`config.mk`:
```
export PLATFORM = ihp-sg13g2
export DESIGN_NAME = video_out_seq_flat
export DESIGN_NICKNAME = d
export VERILOG_FILES = /design/src/rtl/vid_pkg.sv /design/src/rtl/video_out_seq_if.sv /design/src/rtl/video_out_seq_sat_cnt.sv /design/src/rtl/video_out_seq.sv /design/src/flat_wrapper.sv
export SDC_FILE = /design/constraint.sdc
export NUM_CORES = 1
export LEC_CHECK = 0
export BUFFER_PORTS_ARGS = -buffer_cell sg13g2_buf_1
export CORE_MARGIN = 24
export CORE_UTILIZATION = 53
export DETAILED_ROUTE_END_ITERATION = 6
export PLACE_DENSITY = 0.94
export SYNTH_ARGS = -nofsm -noshare
export SYNTH_HDL_FRONTEND = slang
export SYNTH_HIERARCHICAL = 1
export SYNTH_SLANG_ARGS = --single-unit
```
`constraint.sdc`:
```
create_clock -name clk_pix -period 2.15 [get_ports clk_pix]
set_input_delay 0.3225 -clock clk_pix [delete_from_list [all_inputs] [get_ports clk_pix]]
set_output_delay 0.3225 -clock clk_pix [all_outputs]
set_load 0.02 [all_outputs]
```
`src/rtl/vid_pkg.sv`:
```
// Shared types and defaults for the video output sequencer.
package vid_pkg;

  localparam int          DEF_DATA_W    = 24;
  localparam int          DEF_H_ACTIVE  = 640;
  localparam int          DEF_V_ACTIVE  = 480;
  localparam logic [23:0] DEF_BLANK_RGB = 24'h000000;

  typedef enum logic [1:0] {
    ST_DISABLED = 2'd0,
    ST_FLUSH    = 2'd1,
    ST_ARM      = 2'd2,
    ST_RUN      = 2'd3
  } vseq_state_t;

endpackage

```
`src/rtl/video_out_seq_if.sv`:
```
// AXI4-Stream pixel link from the pixel source (master) to the sequencer (slave).
// A beat transfers on a clk_pix edge where s_tvalid && s_tready; while s_tvalid=1 and s_tready=0 the
// source holds s_tdata/s_tuser/s_tlast stable, and s_tvalid never waits on s_tready.
interface video_out_seq_if
  import vid_pkg::*;
#(
  parameter int DATA_W = DEF_DATA_W
);
  logic [DATA_W-1:0] s_tdata;
  logic              s_tvalid;
  logic              s_tready;
  logic              s_tuser;
  logic              s_tlast;

  modport master (output s_tdata, output s_tvalid, output s_tuser, output s_tlast, input s_tready);
  modport slave  (input s_tdata, input s_tvalid, input s_tuser, input s_tlast, output s_tready);
endinterface

```
`src/rtl/video_out_seq_sat_cnt.sv`:
```
// Saturating event counter; a clear coinciding with an event leaves the count at 1.
module sat_cnt #(
  parameter int CNT_W = 16
) (
  input  logic             clk_pix,
  input  logic             reset,
  input  logic             inc,
  input  logic             clr,
  output logic [CNT_W-1:0] cnt
);

  always_ff @(posedge clk_pix) begin
    if (!reset) begin
      cnt <= '0;
    end else if (clr) begin
      cnt <= inc ? CNT_W'(1) : '0;
    end else if (inc && (cnt != '1)) begin
      cnt <= cnt + CNT_W'(1);
    end
  end

endmodule

```
`src/rtl/video_out_seq.sv`:
```
// Stream-to-raster sequencer: locks the pixel stream to the sync generator origin and resyncs on errors.
// Optional VSEQ_ERR_CNT_EN adds saturating underflow/resync counters; otherwise those ports read 0.
module video_out_seq
  import vid_pkg::*;
#(
  parameter int                DATA_W    = DEF_DATA_W,
  parameter int                H_ACTIVE  = DEF_H_ACTIVE,
  parameter int                V_ACTIVE  = DEF_V_ACTIVE,
  parameter logic [DATA_W-1:0] BLANK_RGB = DATA_W'(DEF_BLANK_RGB),
  parameter int                CNT_W     = 16
) (
  input  logic              clk_pix,
  input  logic              reset,
  input  logic              ctrl_enable,
  input  logic              status_clr,
  video_out_seq_if.slave    s_axis,
  output logic              tg_en,
  input  logic [11:0]       tg_sx,
  input  logic [11:0]       tg_sy,
  input  logic              tg_hsync,
  input  logic              tg_vsync,
  input  logic              tg_de,
  output logic              vid_hsync,
  output logic              vid_vsync,
  output logic              vid_de,
  output logic [DATA_W-1:0] vid_rgb,
  output logic              locked,
  output logic              underflow,
  output logic              frame_err,
  output logic [CNT_W-1:0]  underflow_cnt,
  output logic [CNT_W-1:0]  resync_cnt,
  output vseq_state_t       state_dbg
);

  vseq_state_t       state, state_nx;
  logic [11:0]       px, py;
  logic              origin, sof_exp, eol_exp;
  logic              popped, underflow_ev, frame_ev, resync_ev;
  logic              tready_c;
  logic [DATA_W-1:0] rgb_nx;

  assign origin       = (tg_sx == '0) && (tg_sy == '0);
  assign sof_exp      = (px == '0) && (py == '0);
  assign eol_exp      = (px == 12'(H_ACTIVE - 1));
  assign popped       = (state == ST_RUN) && tg_de && s_axis.s_tvalid;
  assign underflow_ev = (state == ST_RUN) && tg_de && !s_axis.s_tvalid;
  assign frame_ev     = popped && ((s_axis.s_tuser != sof_exp) || (s_axis.s_tlast != eol_exp));
  assign resync_ev    = (state == ST_RUN) && (state_nx == ST_FLUSH);
  assign rgb_nx       = popped ? s_axis.s_tdata : BLANK_RGB;

  always_ff @(posedge clk_pix) begin
    if (!reset) state <= ST_DISABLED;
    else        state <= state_nx;
  end

  // The SOF beat is held back in FLUSH/ARM so RUN pops it on the first active pixel.
  always_comb begin
    state_nx = state;
    tg_en    = 1'b0;
    tready_c = 1'b0;
    case (state)
      ST_DISABLED: begin
        if (ctrl_enable) state_nx = ST_FLUSH;
      end
      ST_FLUSH: begin
        tg_en    = 1'b1;
        tready_c = !(s_axis.s_tvalid && s_axis.s_tuser);
        if (!ctrl_enable)                          state_nx = ST_DISABLED;
        else if (s_axis.s_tvalid && s_axis.s_tuser) state_nx = ST_ARM;
      end
      ST_ARM: begin
        tg_en = 1'b1;
        if (!ctrl_enable) state_nx = ST_DISABLED;
        else if (origin)  state_nx = ST_RUN;
      end
      ST_RUN: begin
        tg_en    = 1'b1;
        tready_c = tg_de;
        if (underflow_ev || frame_ev)  state_nx = ST_FLUSH;
        else if (!ctrl_enable && origin) state_nx = ST_DISABLED;
      end
      default: state_nx = ST_DISABLED;
    endcase
  end

  assign s_axis.s_tready = tready_c;
  assign locked          = (state == ST_RUN);
  assign state_dbg       = state;

  always_ff @(posedge clk_pix) begin
    if (!reset) begin
      px <= '0;
      py <= '0;
    end else if (state == ST_ARM) begin
      px <= '0;
      py <= '0;
    end else if ((state == ST_RUN) && tg_de) begin
      if (eol_exp) begin
        px <= '0;
        py <= (py == 12'(V_ACTIVE - 1)) ? '0 : py + 12'd1;
      end else begin
        px <= px + 12'd1;
      end
    end
  end

  // Sync/de pass straight through one register so they stay aligned with vid_rgb.
  always_ff @(posedge clk_pix) begin
    if (!reset) begin
      vid_hsync <= 1'b0;
      vid_vsync <= 1'b0;
      vid_de    <= 1'b0;
      vid_rgb   <= BLANK_RGB;
      underflow <= 1'b0;
      frame_err <= 1'b0;
    end else begin
      vid_hsync <= tg_hsync;
      vid_vsync <= tg_vsync;
      vid_de    <= tg_de;
      vid_rgb   <= rgb_nx;
      underflow <= underflow_ev || (underflow && !status_clr);
      frame_err <= frame_ev || (frame_err && !status_clr);
    end
  end

`ifdef VSEQ_ERR_CNT_EN
  sat_cnt #(.CNT_W(CNT_W)) u_underflow_cnt (
    .clk_pix (clk_pix),
    .reset   (reset),
    .inc     (underflow_ev),
    .clr     (status_clr),
    .cnt     (underflow_cnt)
  );

  sat_cnt #(.CNT_W(CNT_W)) u_resync_cnt (
    .clk_pix (clk_pix),
    .reset   (reset),
    .inc     (resync_ev),
    .clr     (status_clr),
    .cnt     (resync_cnt)
  );
`else
  assign underflow_cnt = '0;
  assign resync_cnt    = '0;
`endif

endmodule

```
`src/flat_wrapper.sv`:
```
// flat-port wrapper written by rule: the top's interface ports become plain ports
module video_out_seq_flat import vid_pkg::*;
#(
  parameter int                DATA_W    = DEF_DATA_W,
  parameter int                H_ACTIVE  = DEF_H_ACTIVE,
  parameter int                V_ACTIVE  = DEF_V_ACTIVE,
  parameter logic [DATA_W-1:0] BLANK_RGB = DATA_W'(DEF_BLANK_RGB),
  parameter int                CNT_W     = 16
)
  (clk_pix, reset, ctrl_enable, status_clr, tg_en, tg_sx, tg_sy, tg_hsync, tg_vsync, tg_de, vid_hsync, vid_vsync, vid_de, vid_rgb, locked, underflow, frame_err, underflow_cnt, resync_cnt, state_dbg, s_axis_s_tdata, s_axis_s_tvalid, s_axis_s_tuser, s_axis_s_tlast, s_axis_s_tready);
  video_out_seq_if #(.DATA_W(DATA_W)) s_axis_i ();
  input  logic clk_pix;
  input  logic reset;
  input  logic ctrl_enable;
  input  logic status_clr;
  output logic tg_en;
  input  logic [11:0] tg_sx;
  input  logic [11:0] tg_sy;
  input  logic tg_hsync;
  input  logic tg_vsync;
  input  logic tg_de;
  output logic vid_hsync;
  output logic vid_vsync;
  output logic vid_de;
  output logic [DATA_W-1:0] vid_rgb;
  output logic locked;
  output logic underflow;
  output logic frame_err;
  output logic [CNT_W-1:0] underflow_cnt;
  output logic [CNT_W-1:0] resync_cnt;
  output vseq_state_t state_dbg;
  input wire logic [$bits(s_axis_i.s_tdata)-1:0] s_axis_s_tdata;
  input wire logic [$bits(s_axis_i.s_tvalid)-1:0] s_axis_s_tvalid;
  input wire logic [$bits(s_axis_i.s_tuser)-1:0] s_axis_s_tuser;
  input wire logic [$bits(s_axis_i.s_tlast)-1:0] s_axis_s_tlast;
  output wire logic [$bits(s_axis_i.s_tready)-1:0] s_axis_s_tready;
  assign s_axis_i.s_tdata = s_axis_s_tdata;
  assign s_axis_i.s_tvalid = s_axis_s_tvalid;
  assign s_axis_i.s_tuser = s_axis_s_tuser;
  assign s_axis_i.s_tlast = s_axis_s_tlast;
  assign s_axis_s_tready = s_axis_i.s_tready;
  video_out_seq #(.DATA_W(DATA_W), .H_ACTIVE(H_ACTIVE), .V_ACTIVE(V_ACTIVE), .BLANK_RGB(BLANK_RGB), .CNT_W(CNT_W)) u_core (.clk_pix(clk_pix), .reset(reset), .ctrl_enable(ctrl_enable), .status_clr(status_clr), .s_axis(s_axis_i), .tg_en(tg_en), .tg_sx(tg_sx), .tg_sy(tg_sy), .tg_hsync(tg_hsync), .tg_vsync(tg_vsync), .tg_de(tg_de), .vid_hsync(vid_hsync), .vid_vsync(vid_vsync), .vid_de(vid_de), .vid_rgb(vid_rgb), .locked(locked), .underflow(underflow), .frame_err(frame_err), .underflow_cnt(underflow_cnt), .resync_cnt(resync_cnt), .state_dbg(state_dbg));
endmodule
```
---- Word level (Yosys, flattened, before mapping) ----
Cells that the tools add are included.
operators by class
  $add $sub $neg .......................... 2
  multiply operators ...................... 0
  divide/modulo/power cells ............... 0
  magnitude comparators ................... 0
  eq/ne operators ......................... 11
  shifts and indexed selects .............. 0
  muxes and demuxes ....................... 12
  bitwise operators ....................... 1
  reduce and logical (&&, ||, !) cells .... 28
operators by type and width
  operator                 count
  $logic_not A12 Y1        4
  $add A12 B1 Y12 const B  2
  $mux W12                 2
  $mux W2                  7
  $eq A12 B10 Y1 const B   1
  $eq A12 B9 Y1 const B    1
  $logic_and A1 B1 Y1      10
  $pmux W2 S4              1
  $ne A3 B2 Y1 const B     2
  $eq A2 B2 Y1 const B     2
  $logic_not A1 Y1         4
  $logic_or A1 B1 Y1       4
  $reduce_and A2 Y1        2
  $reduce_and A4 Y1        1
  $ne A3 B1 Y1 const B     1
  $reduce_or A3 Y1         1
  $eq A2 B1 Y1 const B     1
  $logic_not A2 Y1         1
  $ne A1 B1 Y1             2
  $ne A2 B2 Y1 const B     1
  $pmux W1 S2              1
  $reduce_or A2 Y1         1
  $mux W1                  1
  $not A1 Y1               1
storage, ports and cells
  bits in registers ....................... 55
  latch bits .............................. 0
  memory bits (writable) .................. 0
  bits in read-only memories .............. 0
  bits of input ports ..................... 58
  word-level logic and storage cells ...... 63
  memories ................................ 0

---- Depth between registers and ports, before layout ----
Gate-level depths: netlist (run 1).
  word-level depth ........................ 8
  depth in mapped cells ................... 7
  depth with buffers taken out ............ 5

---- Least setup slack after synthesis (run 1) ----
Ideal clock, no wire load.
  path kind ............................... input to register
  start ................................... in tg_de
  end ..................................... reg u_core.py[10]
  library setup time ...................... 0.126 ns
  data arrival time ....................... 1.122 ns
  setup slack ............................. 0.902 ns
  stages .................................. 7
  buffers on the path ..................... 2
  path through ............................ and3_1 -> buf_2 -> and3_1 -> buf_2 -> and4_1 -> nand3b_1 -> a21oi_1
between the ends
  longest elaborated chain between the ends .. 2
RTL lines
  element                      RTL line              RTL
  start, declared              flat_wrapper.sv:21    input logic tg_de;
  $logic_and A1 B1 Y1          video_out_seq.sv:97   end else if ((state == ST_RUN) && tg_de) begin
  $reduce_and A2 Y1 (no line)  n/a
  end signal, assigned         video_out_seq.sv:100  py <= (py == 12'(V_ACTIVE - 1)) ? '0 : py + 12'd1;
  end, declared                video_out_seq.sv:36   logic [11:0] px, py;
Every way passes these cells.
A chain may end at the register's enable or synchronous reset.

---- Final worst setup path (run 1) ----
  start ................................... reg u_core.state[1] (netlist: u_core/state_dbg[1])
  end ..................................... reg u_core.py[6]
between the ends
  longest elaborated chain between the ends .. 3
RTL lines
  element                      RTL line             RTL
  start, declared              video_out_seq.sv:35  vseq_state_t state, state_nx;
  start signal, assigned       video_out_seq.sv:53  else state <= state_nx;
  $eq A2 B2 Y1                 video_out_seq.sv:97
  $logic_and A1 B1 Y1          video_out_seq.sv:97
  $reduce_and A2 Y1 (no line)  n/a
Parallel ways exist; a longest one is shown, timed or not.

==> flow_metrics.tcl, run 1 <==
set metrics [dict create \
    crit_arrival_ps 1610 \
    cp.required_ps 2260 \
    clk_latency_ps 240 \
    setup_tns_ps 0 \
    dr.first_iter.drc_count 257 \
    hold_ws_ps 225 \
    dp_hpwl_um 9150 \
    finalHoldViolCount 0 \
    drv_fanout 0 \
    die_h_um 144 \
    first_pass_iters 5 \
    yosys_warnings 4 \
    fp.dieArea_um2 20600 \
    avgSynthCellArea_um2 17.1 \
    postCtsSetupBuffers 0 \
    core_um2 8670 \
    clk_pin_slew_worst_paths_ps 50 \
    ys_seq_elements 55 \
    antenna_found_initial 0 \
    cts_max_path_buffers 2 \
    fin_crit_ps 1500 \
    initial_core_util 0.560 \
    overflow 0 \
    worst_setup_path_end_kind "register" \
    taps 0 \
    finalNetCount 496 \
    drive_above_1_share 0.0252 \
    syn_to_final_growth_pct 24.2 \
    post-route-drc-count 0 \
    cts_tree "built" \
    drv_slew 0 \
    fin_crit_sh 0.697 \
    layout_common_cells "99 x buf_1, 55 x dfrbpq_1, 55 x tiehi" \
    numCtsBuffers 9 \
    via_per_inst 5.23 \
    rsz0062_at_grt "false" \
    boundaryPins 124 \
    netlist_instances 283 \
    grt_pass1_vias 2191 \
    leakage_nw 189 \
    routed_wirelength_um 10700 \
    port_buffers 91 \
    cts_max_level 3 \
    postRouteAntennaNets 0 \
    setup_viol_count_final 0 \
    multiInputGateArea_um2 1810 \
    holdBufCountCts 0 \
    grtUsageTotal 0.0713 \
    cp_max_fo 8 \
    worstMarginPinSlew_ps 388 \
    status "finished clean" \
    ff_latch_area_um2 2690 \
    yosysSeqAreaShare 0.555 \
    cts-root-buf "buf_4" \
    hold_class "in2reg" \
    cts_sinks 55 \
    wl_per_cell_um 24.6 \
    via_count 2284 \
    grt_pass1_wl_um 15700 \
    rows 24 \
    cts-resized-gates 0 \
    crit_path_start_kind "register" \
    layout_commonest_cell "buf_1" \
    ir_drop_uv 2520 \
    r2r_slack_ps 650 \
    p_per_area_nw_per_um2 307 \
    crit_type "reg2reg" \
    fin_skew_ps 8.31 \
    drv_cap 0 \
    fmax_ghz 0.668 \
    grt_max_degree 9 \
    max_slew_margin 0.845 \
    die_x_um 144 \
    antenna_cells 0 \
    gp_congestion 0.546 \
    power_mw 1.85 \
    fill_cells 414 \
    yosysUniqueCellTypes 26 \
    netlist_area_um2 4850 \
]
==> through the flow <==
stage	utilization	cells	area [um2]	worst slack (ps)
after floorplan	-	368	5470	902
after global placement	0.680	427	5890	582
after detailed placement	0.680	427	5890	509
after CTS	0.696	437	6030	650
after global routing	0.696	437	6030	527
final	0.696	437	6030	652
==> cells by family (layout without fill, tap and decap cells) <==
logic type | after synthesis | count (layout) | synth area share
flip-flops | 55 | 55 | 0.555
other | 2 | 87 | 0.00299
XOR/XNOR | 17 | 17 | 0.0509
AO/OA/AOI/OAI | 31 | 31 | 0.0613
AND/OR/NAND/NOR | 131 | 131 | 0.261
buffers and inverters | 47 | 116 | 0.0688
==> registers in the layout, summed over array words and instances, names as in the netlist <==
signal / flops
u_core/frame_err: 1
u_core/px: 12
u_core/py: 12
u_core/state_dbg: 2
u_core/underflow: 1
u_core/vid_de: 1
u_core/vid_hsync: 1
u_core/vid_rgb: 24
u_core/vid_vsync: 1
==> cell usage after synthesis <==
library cell / number / share of area
a21oi_1: 13 / 0.024
dfrbpq_1: 55 / 0.56
xnor2_1: 6 / 0.018
or2_1: 1 / 0.0019
inv_1: 7 / 0.0079
a221oi_1: 1 / 0.0030
o21ai_1: 14 / 0.026
and3_1: 5 / 0.013
nand2_1: 16 / 0.024
a21o_1: 3 / 0.0079
buf_2: 3 / 0.0056
nor4_2: 2 / 0.0090
nor4_1: 12 / 0.027
and2_1: 33 / 0.062
nand4_1: 9 / 0.020
nor3_1: 3 / 0.0056
xor2_1: 11 / 0.033
tielo: 1 / 0.0015
tiehi: 1 / 0.0015
nand3_1: 11 / 0.021
nand3b_1: 5 / 0.013
nand2b_1: 1 / 0.0019
buf_1: 37 / 0.055
nor2_1: 23 / 0.034
and4_1: 6 / 0.018
or3_1: 4 / 0.010
==> path summary, 6_finish.rpt <==
| path | startpoint | to | cells past startpoint |
|---|---|---|---|
| worst max-delay path | u_core/state_dbg[1] | u_core/py[6] | 5 |
| worst min-delay path | s_axis_s_tdata[0] | u_core/vid_rgb[0] | 2 |
| worst max register to register | u_core/state_dbg[1] | u_core/py[6] | 5 |
| worst min register to register | u_core/py[11] | u_core/py[11] | 2 |
==> layer usage <==
layer,vias to the layer above,track usage,part of all wire,wire (um)
Metal4,0,0,0.036,384
Metal2,1012,0.198,0.54,5830
Metal3,72,0.0993,0.42,4520
Metal5,-,0,0,0
Metal1,1200,-,-,-
==> worst max-delay path: stages, from the launching register on <==
cell and delay [ps]:
dfrbpq_1 260, and3_1 260, and3_1 210, nand4_1 340
or3_1 220, a21oi_1 80
==> cell type report <==
class | instances | area share
inverter | 7 | 0.00632
sequential | 55 | 0.447
clock inverter | 1 | 0.000903
tie | 87 | 0.105
multi-input combinational | 179 | 0.300
clock buffer | 9 | 0.0217
timing repair buffer | 99 | 0.119
==> report_power, final <==
part	switching, mW	internal (mW)	total, mW
clock network	0.208	0.156	0.364
registers	0.00268	1.38	1.39
logic	0.0721	0.0268	0.0989
total	0.283	1.57	1.85
Note: power is estimated with default switching activity, not from simulation.
==> inputs of run 2 (changes only) <==
--- a/config.mk
+++ b/config.mk
@@ -7,9 +7,9 @@
 export LEC_CHECK = 0
 export BUFFER_PORTS_ARGS = -buffer_cell sg13g2_buf_1
 export CORE_MARGIN = 24
-export CORE_UTILIZATION = 53
+export CORE_UTILIZATION = 49
 export DETAILED_ROUTE_END_ITERATION = 6
-export PLACE_DENSITY = 0.94
+export PLACE_DENSITY = 0.89
 export SYNTH_ARGS = -nofsm -noshare
 export SYNTH_HDL_FRONTEND = slang
 export SYNTH_HIERARCHICAL = 1
==> constraint.sdc (replaced) <==
create_clock -name clk_pix -period 1.5 [get_ports clk_pix]
set_input_delay 0.225 -clock clk_pix [delete_from_list [all_inputs] [get_ports clk_pix]]
set_output_delay 0.225 -clock clk_pix [all_outputs]
set_load 0.02 [all_outputs]
==> run 2 against run 1 <==
Sequential share of layout area decreased by 0.27 points. Final cell count increased by 1.1%. Worst setup slack got worse by 510 ps. Register-to-register slack got worse by 510 ps. Sequential cell count unchanged. Utilization decreased by 5.0 points. Global-route usage decreased by 0.67 points. Final area increased by 0.60%. Clock-buffer cell count unchanged. Largest cell class unchanged.
==> flow_metrics.tcl, run 2 (synthesis results as in run 1) <==
set metrics [dict create \
    grt_pass1_vias 2313 \
    largest_register_ffs 24 \
    cts_max_level 3 \
    ir_drop_uv 5070 \
    fin_ws_ps 138 \
    fmax_ghz 0.734 \
    clk_pin_slew_worst_paths_ps 50 \
    switching_power_mw 0.392 \
    initial_core_util 0.517 \
    p_seq_frac 0.753 \
    cp.required_ps 1600 \
    finalHoldViolCount 0 \
    drv_slew 0 \
    via_count 2237 \
    overflow 0 \
    wl_per_cell_um 23.4 \
    fin_crit_sh 0.908 \
    postCtsSetupBuffers 0 \
    post-route-drc-count 0 \
    setup_tns_ps 0 \
    drv_cap 0 \
    cp_max_fo 7 \
    status "finished clean" \
    numCtsBuffers 9 \
    die_x_um 148 \
    cts-root-buf "buf_4" \
    cts-resized-gates 0 \
    fp.dieArea_um2 21800 \
    hold_class "in2reg" \
    dr.first_iter.drc_count 146 \
    grt_max_degree 9 \
    power_mw 2.64 \
    setup_viol_count_final 0 \
    postRouteAntennaNets 0 \
    power.internal_mw 2.25 \
    drv_fanout 0 \
    first_pass_iters 4 \
    switching_share 0.149 \
    largest_register "u_core/vid_rgb" \
    fin_skew_ps 5.45 \
    layout_common_cells "104 x buf_1, 55 x dfrbpq_1, 55 x tiehi" \
    crit_type "reg2reg" \
    grt_pass1_wl_um 15700 \
    worstMarginPinSlew_ps 365 \
    boundaryPins 124 \
    antenna_found_initial 0 \
    worst_setup_path_end_kind "register" \
    fin_crit_ps 1360 \
    max_slew_margin 0.855 \
    leakage_nw 232 \
    drive_above_1_share 0.0249 \
    cts_tree "built" \
    cts_max_path_buffers 2 \
    finalNetCount 501 \
    p_clk_frac 0.194 \
    antenna_cells 0 \
    syn_to_final_growth_pct 25.0 \
    top_regs "u_core/vid_rgb: 24 flops, u_core/px: 12 flops, u_core/py: 12 flops" \
    clk_latency_ps 230 \
    rsz0062_at_grt "false" \
    cts_sinks 55 \
    rows 25 \
    layout_commonest_cell "buf_1" \
    crit_path_start_kind "register" \
    gp_congestion 0.572 \
    core_um2 9390 \
    comb_power_share 0.052 \
    fin_util 0.646 \
    port_buffers 91 \
    dp_hpwl_um 8930 \
    taps 0 \
    die_h_um 148 \
    preCtsSetupSlack_ps 158 \
    grtUsageTotal 0.0647 \
    crit_arrival_ps 1460 \
    holdBufCountCts 0 \
    p_per_area_nw_per_um2 435 \
    routed_wirelength_um 10400 \
    via_per_inst 5.06 \
]
[run 2: cell count changes in the layout (fill, tap and decap cells not counted)]
cell	delta
buf_1	+5
[run 2: cell type report]
| cell class | count | area [um2] |
|---|---|---|
| sequential | 55 | 2690 |
| clock buffer | 9 | 131 |
| timing repair buffer | 104 | 755 |
| inverter | 7 | 38.1 |
| multi-input combinational | 179 | 1810 |
| tie | 87 | 631 |
| clock inverter | 1 | 5.44 |
| fill | 477 | 3330 |
[run 2: final timing paths]
check | start | end | slack [ps] | cells past startpoint
setup / recovery | u_core/px[7] | u_core/py[11] | 140 | 5
hold / removal | s_axis_s_tdata[7] | u_core/vid_rgb[7] | 130 | 2
setup reg to reg | u_core/px[7] | u_core/py[11] | 140 | 5
hold reg to reg | u_core/frame_err | u_core/frame_err | 310 | 2
[run 2: metal layers]
metal	vias up	track usage	wire, um
Metal1	1211	-	-
Metal3	48	0.0958	4260
Metal4	0	0	179
Metal2	978	0.172	5910
Metal5	-	0	0
[run 2: per-stage QoR]
| stage | instances | area (um2) | hold WS (ps) |
|---|---|---|---|
| global placement | 432 | 5930 | 289 |
| detailed placement | 432 | 5930 | 288 |
| floorplan | 368 | 5470 | 291 |
| global route | 442 | 6060 | 115 |
| finish | 442 | 6060 | 134 |
| CTS | 442 | 6060 | 124 |
[run 2: critical path, stage by stage (launching register included)]
cell and delay, ps:
dfrbpq_1 220, nor4_2 310, and4_1 260, nand4_1 190, or3_1 190, a21oi_1 80
[run 2: power groups by stage]
stage	logic [mW]	registers, mW	clock network, mW
floorplan	0.0903	2.02	0
global placement	0.128	2.02	0
detailed placement	0.131	2.02	0
CTS	0.132	1.99	0.528
global route	0.157	1.98	0.573
finish	0.138	1.99	0.512
==> inputs of run 3 (changes only) <==
--- a/config.mk
+++ b/config.mk
@@ -9,7 +9,7 @@
 export CORE_MARGIN = 24
 export CORE_UTILIZATION = 49
 export DETAILED_ROUTE_END_ITERATION = 6
-export PLACE_DENSITY = 0.89
+export PLACE_DENSITY = 0.85
 export SYNTH_ARGS = -nofsm -noshare
 export SYNTH_HDL_FRONTEND = slang
 export SYNTH_HIERARCHICAL = 1
==> constraint.sdc (replaced) <==
create_clock -name clk_pix -period 1.48 [get_ports clk_pix]
set_input_delay 0.222 -clock clk_pix [delete_from_list [all_inputs] [get_ports clk_pix]]
set_output_delay 0.222 -clock clk_pix [all_outputs]
set_load 0.02 [all_outputs]
==> run 3 against run 2 <==
Final cell count is the same. Sequential power is essentially flat. Utilization grew 0.35 points. Maximum frequency grew 1.1%. Clock skew grew 1.1 ps. Worst setup slack lost 4.9 ps. Clock power grew 0.8%. Power grew 1.3%. First-iteration DRC count shrank 36%. Sequential share of layout area shrank 0.24 points. Combinational power is essentially flat. Register-to-register slack is essentially flat. Highest routed layer unchanged.
==> flow_metrics.tcl, run 3 (synthesis results as in run 1) <==
set metrics [dict create \
    via_count 2209 \
    route.metal4.wl_um 243 \
    core_um2 9390 \
    dr.first_iter.drc_count 93 \
    post-route-drc-count 0 \
    rsz0062_at_grt "false" \
    crit_path_start_kind "register" \
    cts-root-buf "buf_4" \
    p_clk_frac 0.193 \
    cts_tree "built" \
    drv_fanout 0 \
    drv_slew 0 \
    cp.required_ps 1580 \
    overflow 0 \
    holdBufCountCts 0 \
    setup_tns_ps 0 \
    cts_max_level 3 \
    comb_power_share 0.053 \
    rows 25 \
    ir_drop_uv 4590 \
    fin_crit_ps 1350 \
    p_per_area_nw_per_um2 438 \
    layout_commonest_cell "buf_1" \
    fin_skew_ps 6.51 \
    drive_above_1_share 0.0294 \
    wl_per_cell_um 23.3 \
    numCtsBuffers 9 \
    switching_power_mw 0.395 \
    first_pass_iters 4 \
    max_slew_margin 0.847 \
    clk_pin_slew_worst_paths_ps 50 \
    cts_sinks 55 \
    initial_core_util 0.517 \
    finalHoldViolCount 0 \
    boundaryPins 124 \
    routed_wirelength_um 10300 \
    taps 0 \
    cts_max_path_buffers 2 \
    antenna_found_initial 0 \
    layout_common_cells "102 x buf_1, 55 x dfrbpq_1, 55 x tiehi" \
    gp_congestion 0.594 \
    grt_pass1_wl_um 15500 \
    fmax_ghz 0.743 \
    dp_hpwl_um 8830 \
    power.internal_mw 2.28 \
    grt_max_degree 9 \
    postRouteAntennaNets 0 \
    switching_share 0.148 \
    leakage_nw 233 \
    fin_crit_sh 0.910 \
    largest_register_ffs 24 \
    die_x_um 148 \
    final_area_um2 6100 \
    syn_to_final_growth_pct 25.7 \
    p_seq_frac 0.754 \
    wl_metal3_um 4260 \
    antenna_cells 0 \
    finalNetCount 501 \
    worstMarginPinSlew_ps 383 \
    hold_class "in2reg" \
    clk_latency_ps 230 \
    port_buffers 91 \
    grtUsageTotal 0.0646 \
    setup_viol_count_final 0 \
    crit_type "reg2reg" \
    top_regs "u_core/vid_rgb: 24 flops, u_core/px: 12 flops, u_core/py: 12 flops" \
    cp_max_fo 7 \
    fp.dieArea_um2 21800 \
    status "finished clean" \
    largest_register "u_core/vid_rgb" \
    power_mw 2.67 \
    die_h_um 148 \
    grt_pass1_vias 2256 \
    worst_setup_path_end_kind "register" \
    crit_arrival_ps 1440 \
    via_per_inst 5.00 \
    placed_area_um2 5960 \
    drt-metal2-wl_um 5810 \
    drv_cap 0 \
]
-- run 3: changes by cell type in the layout (fill, tap and decap cells not counted) --
| cell | change |
|---|---|
| buf_1 | -2 |
| buf_8 | +2 |
-- run 3: metal layers --
metal | GRT usage | up-vias | part of all wire
Metal1 | - | 1211 | -
Metal2 | 0.168 | 950 | 0.56
Metal4 | 0 | 0 | 0.024
Metal3 | 0.0982 | 48 | 0.41
Metal5 | 0 | - | 0
-- run 3: path summary, 6_finish.rpt --
kind         cells past startpoint                  end          startpoint  slack, ps
min                              2   u_core/vid_rgb[10]  s_axis_s_tdata[10]        130
max reg2reg                      5  u_core/state_dbg[0]        u_core/px[8]        130
min reg2reg                      2     u_core/frame_err    u_core/frame_err        300
max                              5  u_core/state_dbg[0]        u_core/px[8]        130
-- run 3: area by class of cell --
type	instances	area, um2
tie	87	631
timing repair buffer	104	787
sequential	55	2690
clock inverter	1	5.44
clock buffer	9	131
multi-input combinational	179	1810
inverter	7	38.1
fill	466	3290
-- run 3: power groups by stage --
stage,clock network [mW],logic (mW),registers (mW)
floorplan,0,0.0915,2.05
global placement,0,0.131,2.04
detailed placement,0,0.133,2.04
CTS,0.534,0.134,2.01
global route,0.589,0.158,2.01
finish,0.516,0.141,2.01
-- run 3: what timing repair did --
action	in CTS	in global routing
setup buffers	0	0
setup endpoints to repair	0	1
gates resized for setup	0	0
-- run 3: through the flow --
step / hold slack, ps / instances / utilization / worst slack [ps]
2_1_floorplan: 291 / 368 / - / 238
6_report: 132 / 442 / 0.649 / 134
3_3_place_gp: 288 / 432 / 0.635 / 203
3_5_place_dp: 284 / 432 / 0.635 / 129
4_1_cts: 121 / 442 / 0.649 / 108
5_1_grt: 108 / 442 / 0.649 / 18.6
-- run 3: worst max-delay path, cell delays in order (launching register included) --
cell and delay, ps:
dfrbpq_1 210, nor4_2 310, nand4_1 270, and3_1 160
nor4_2 170, a221oi_1 100
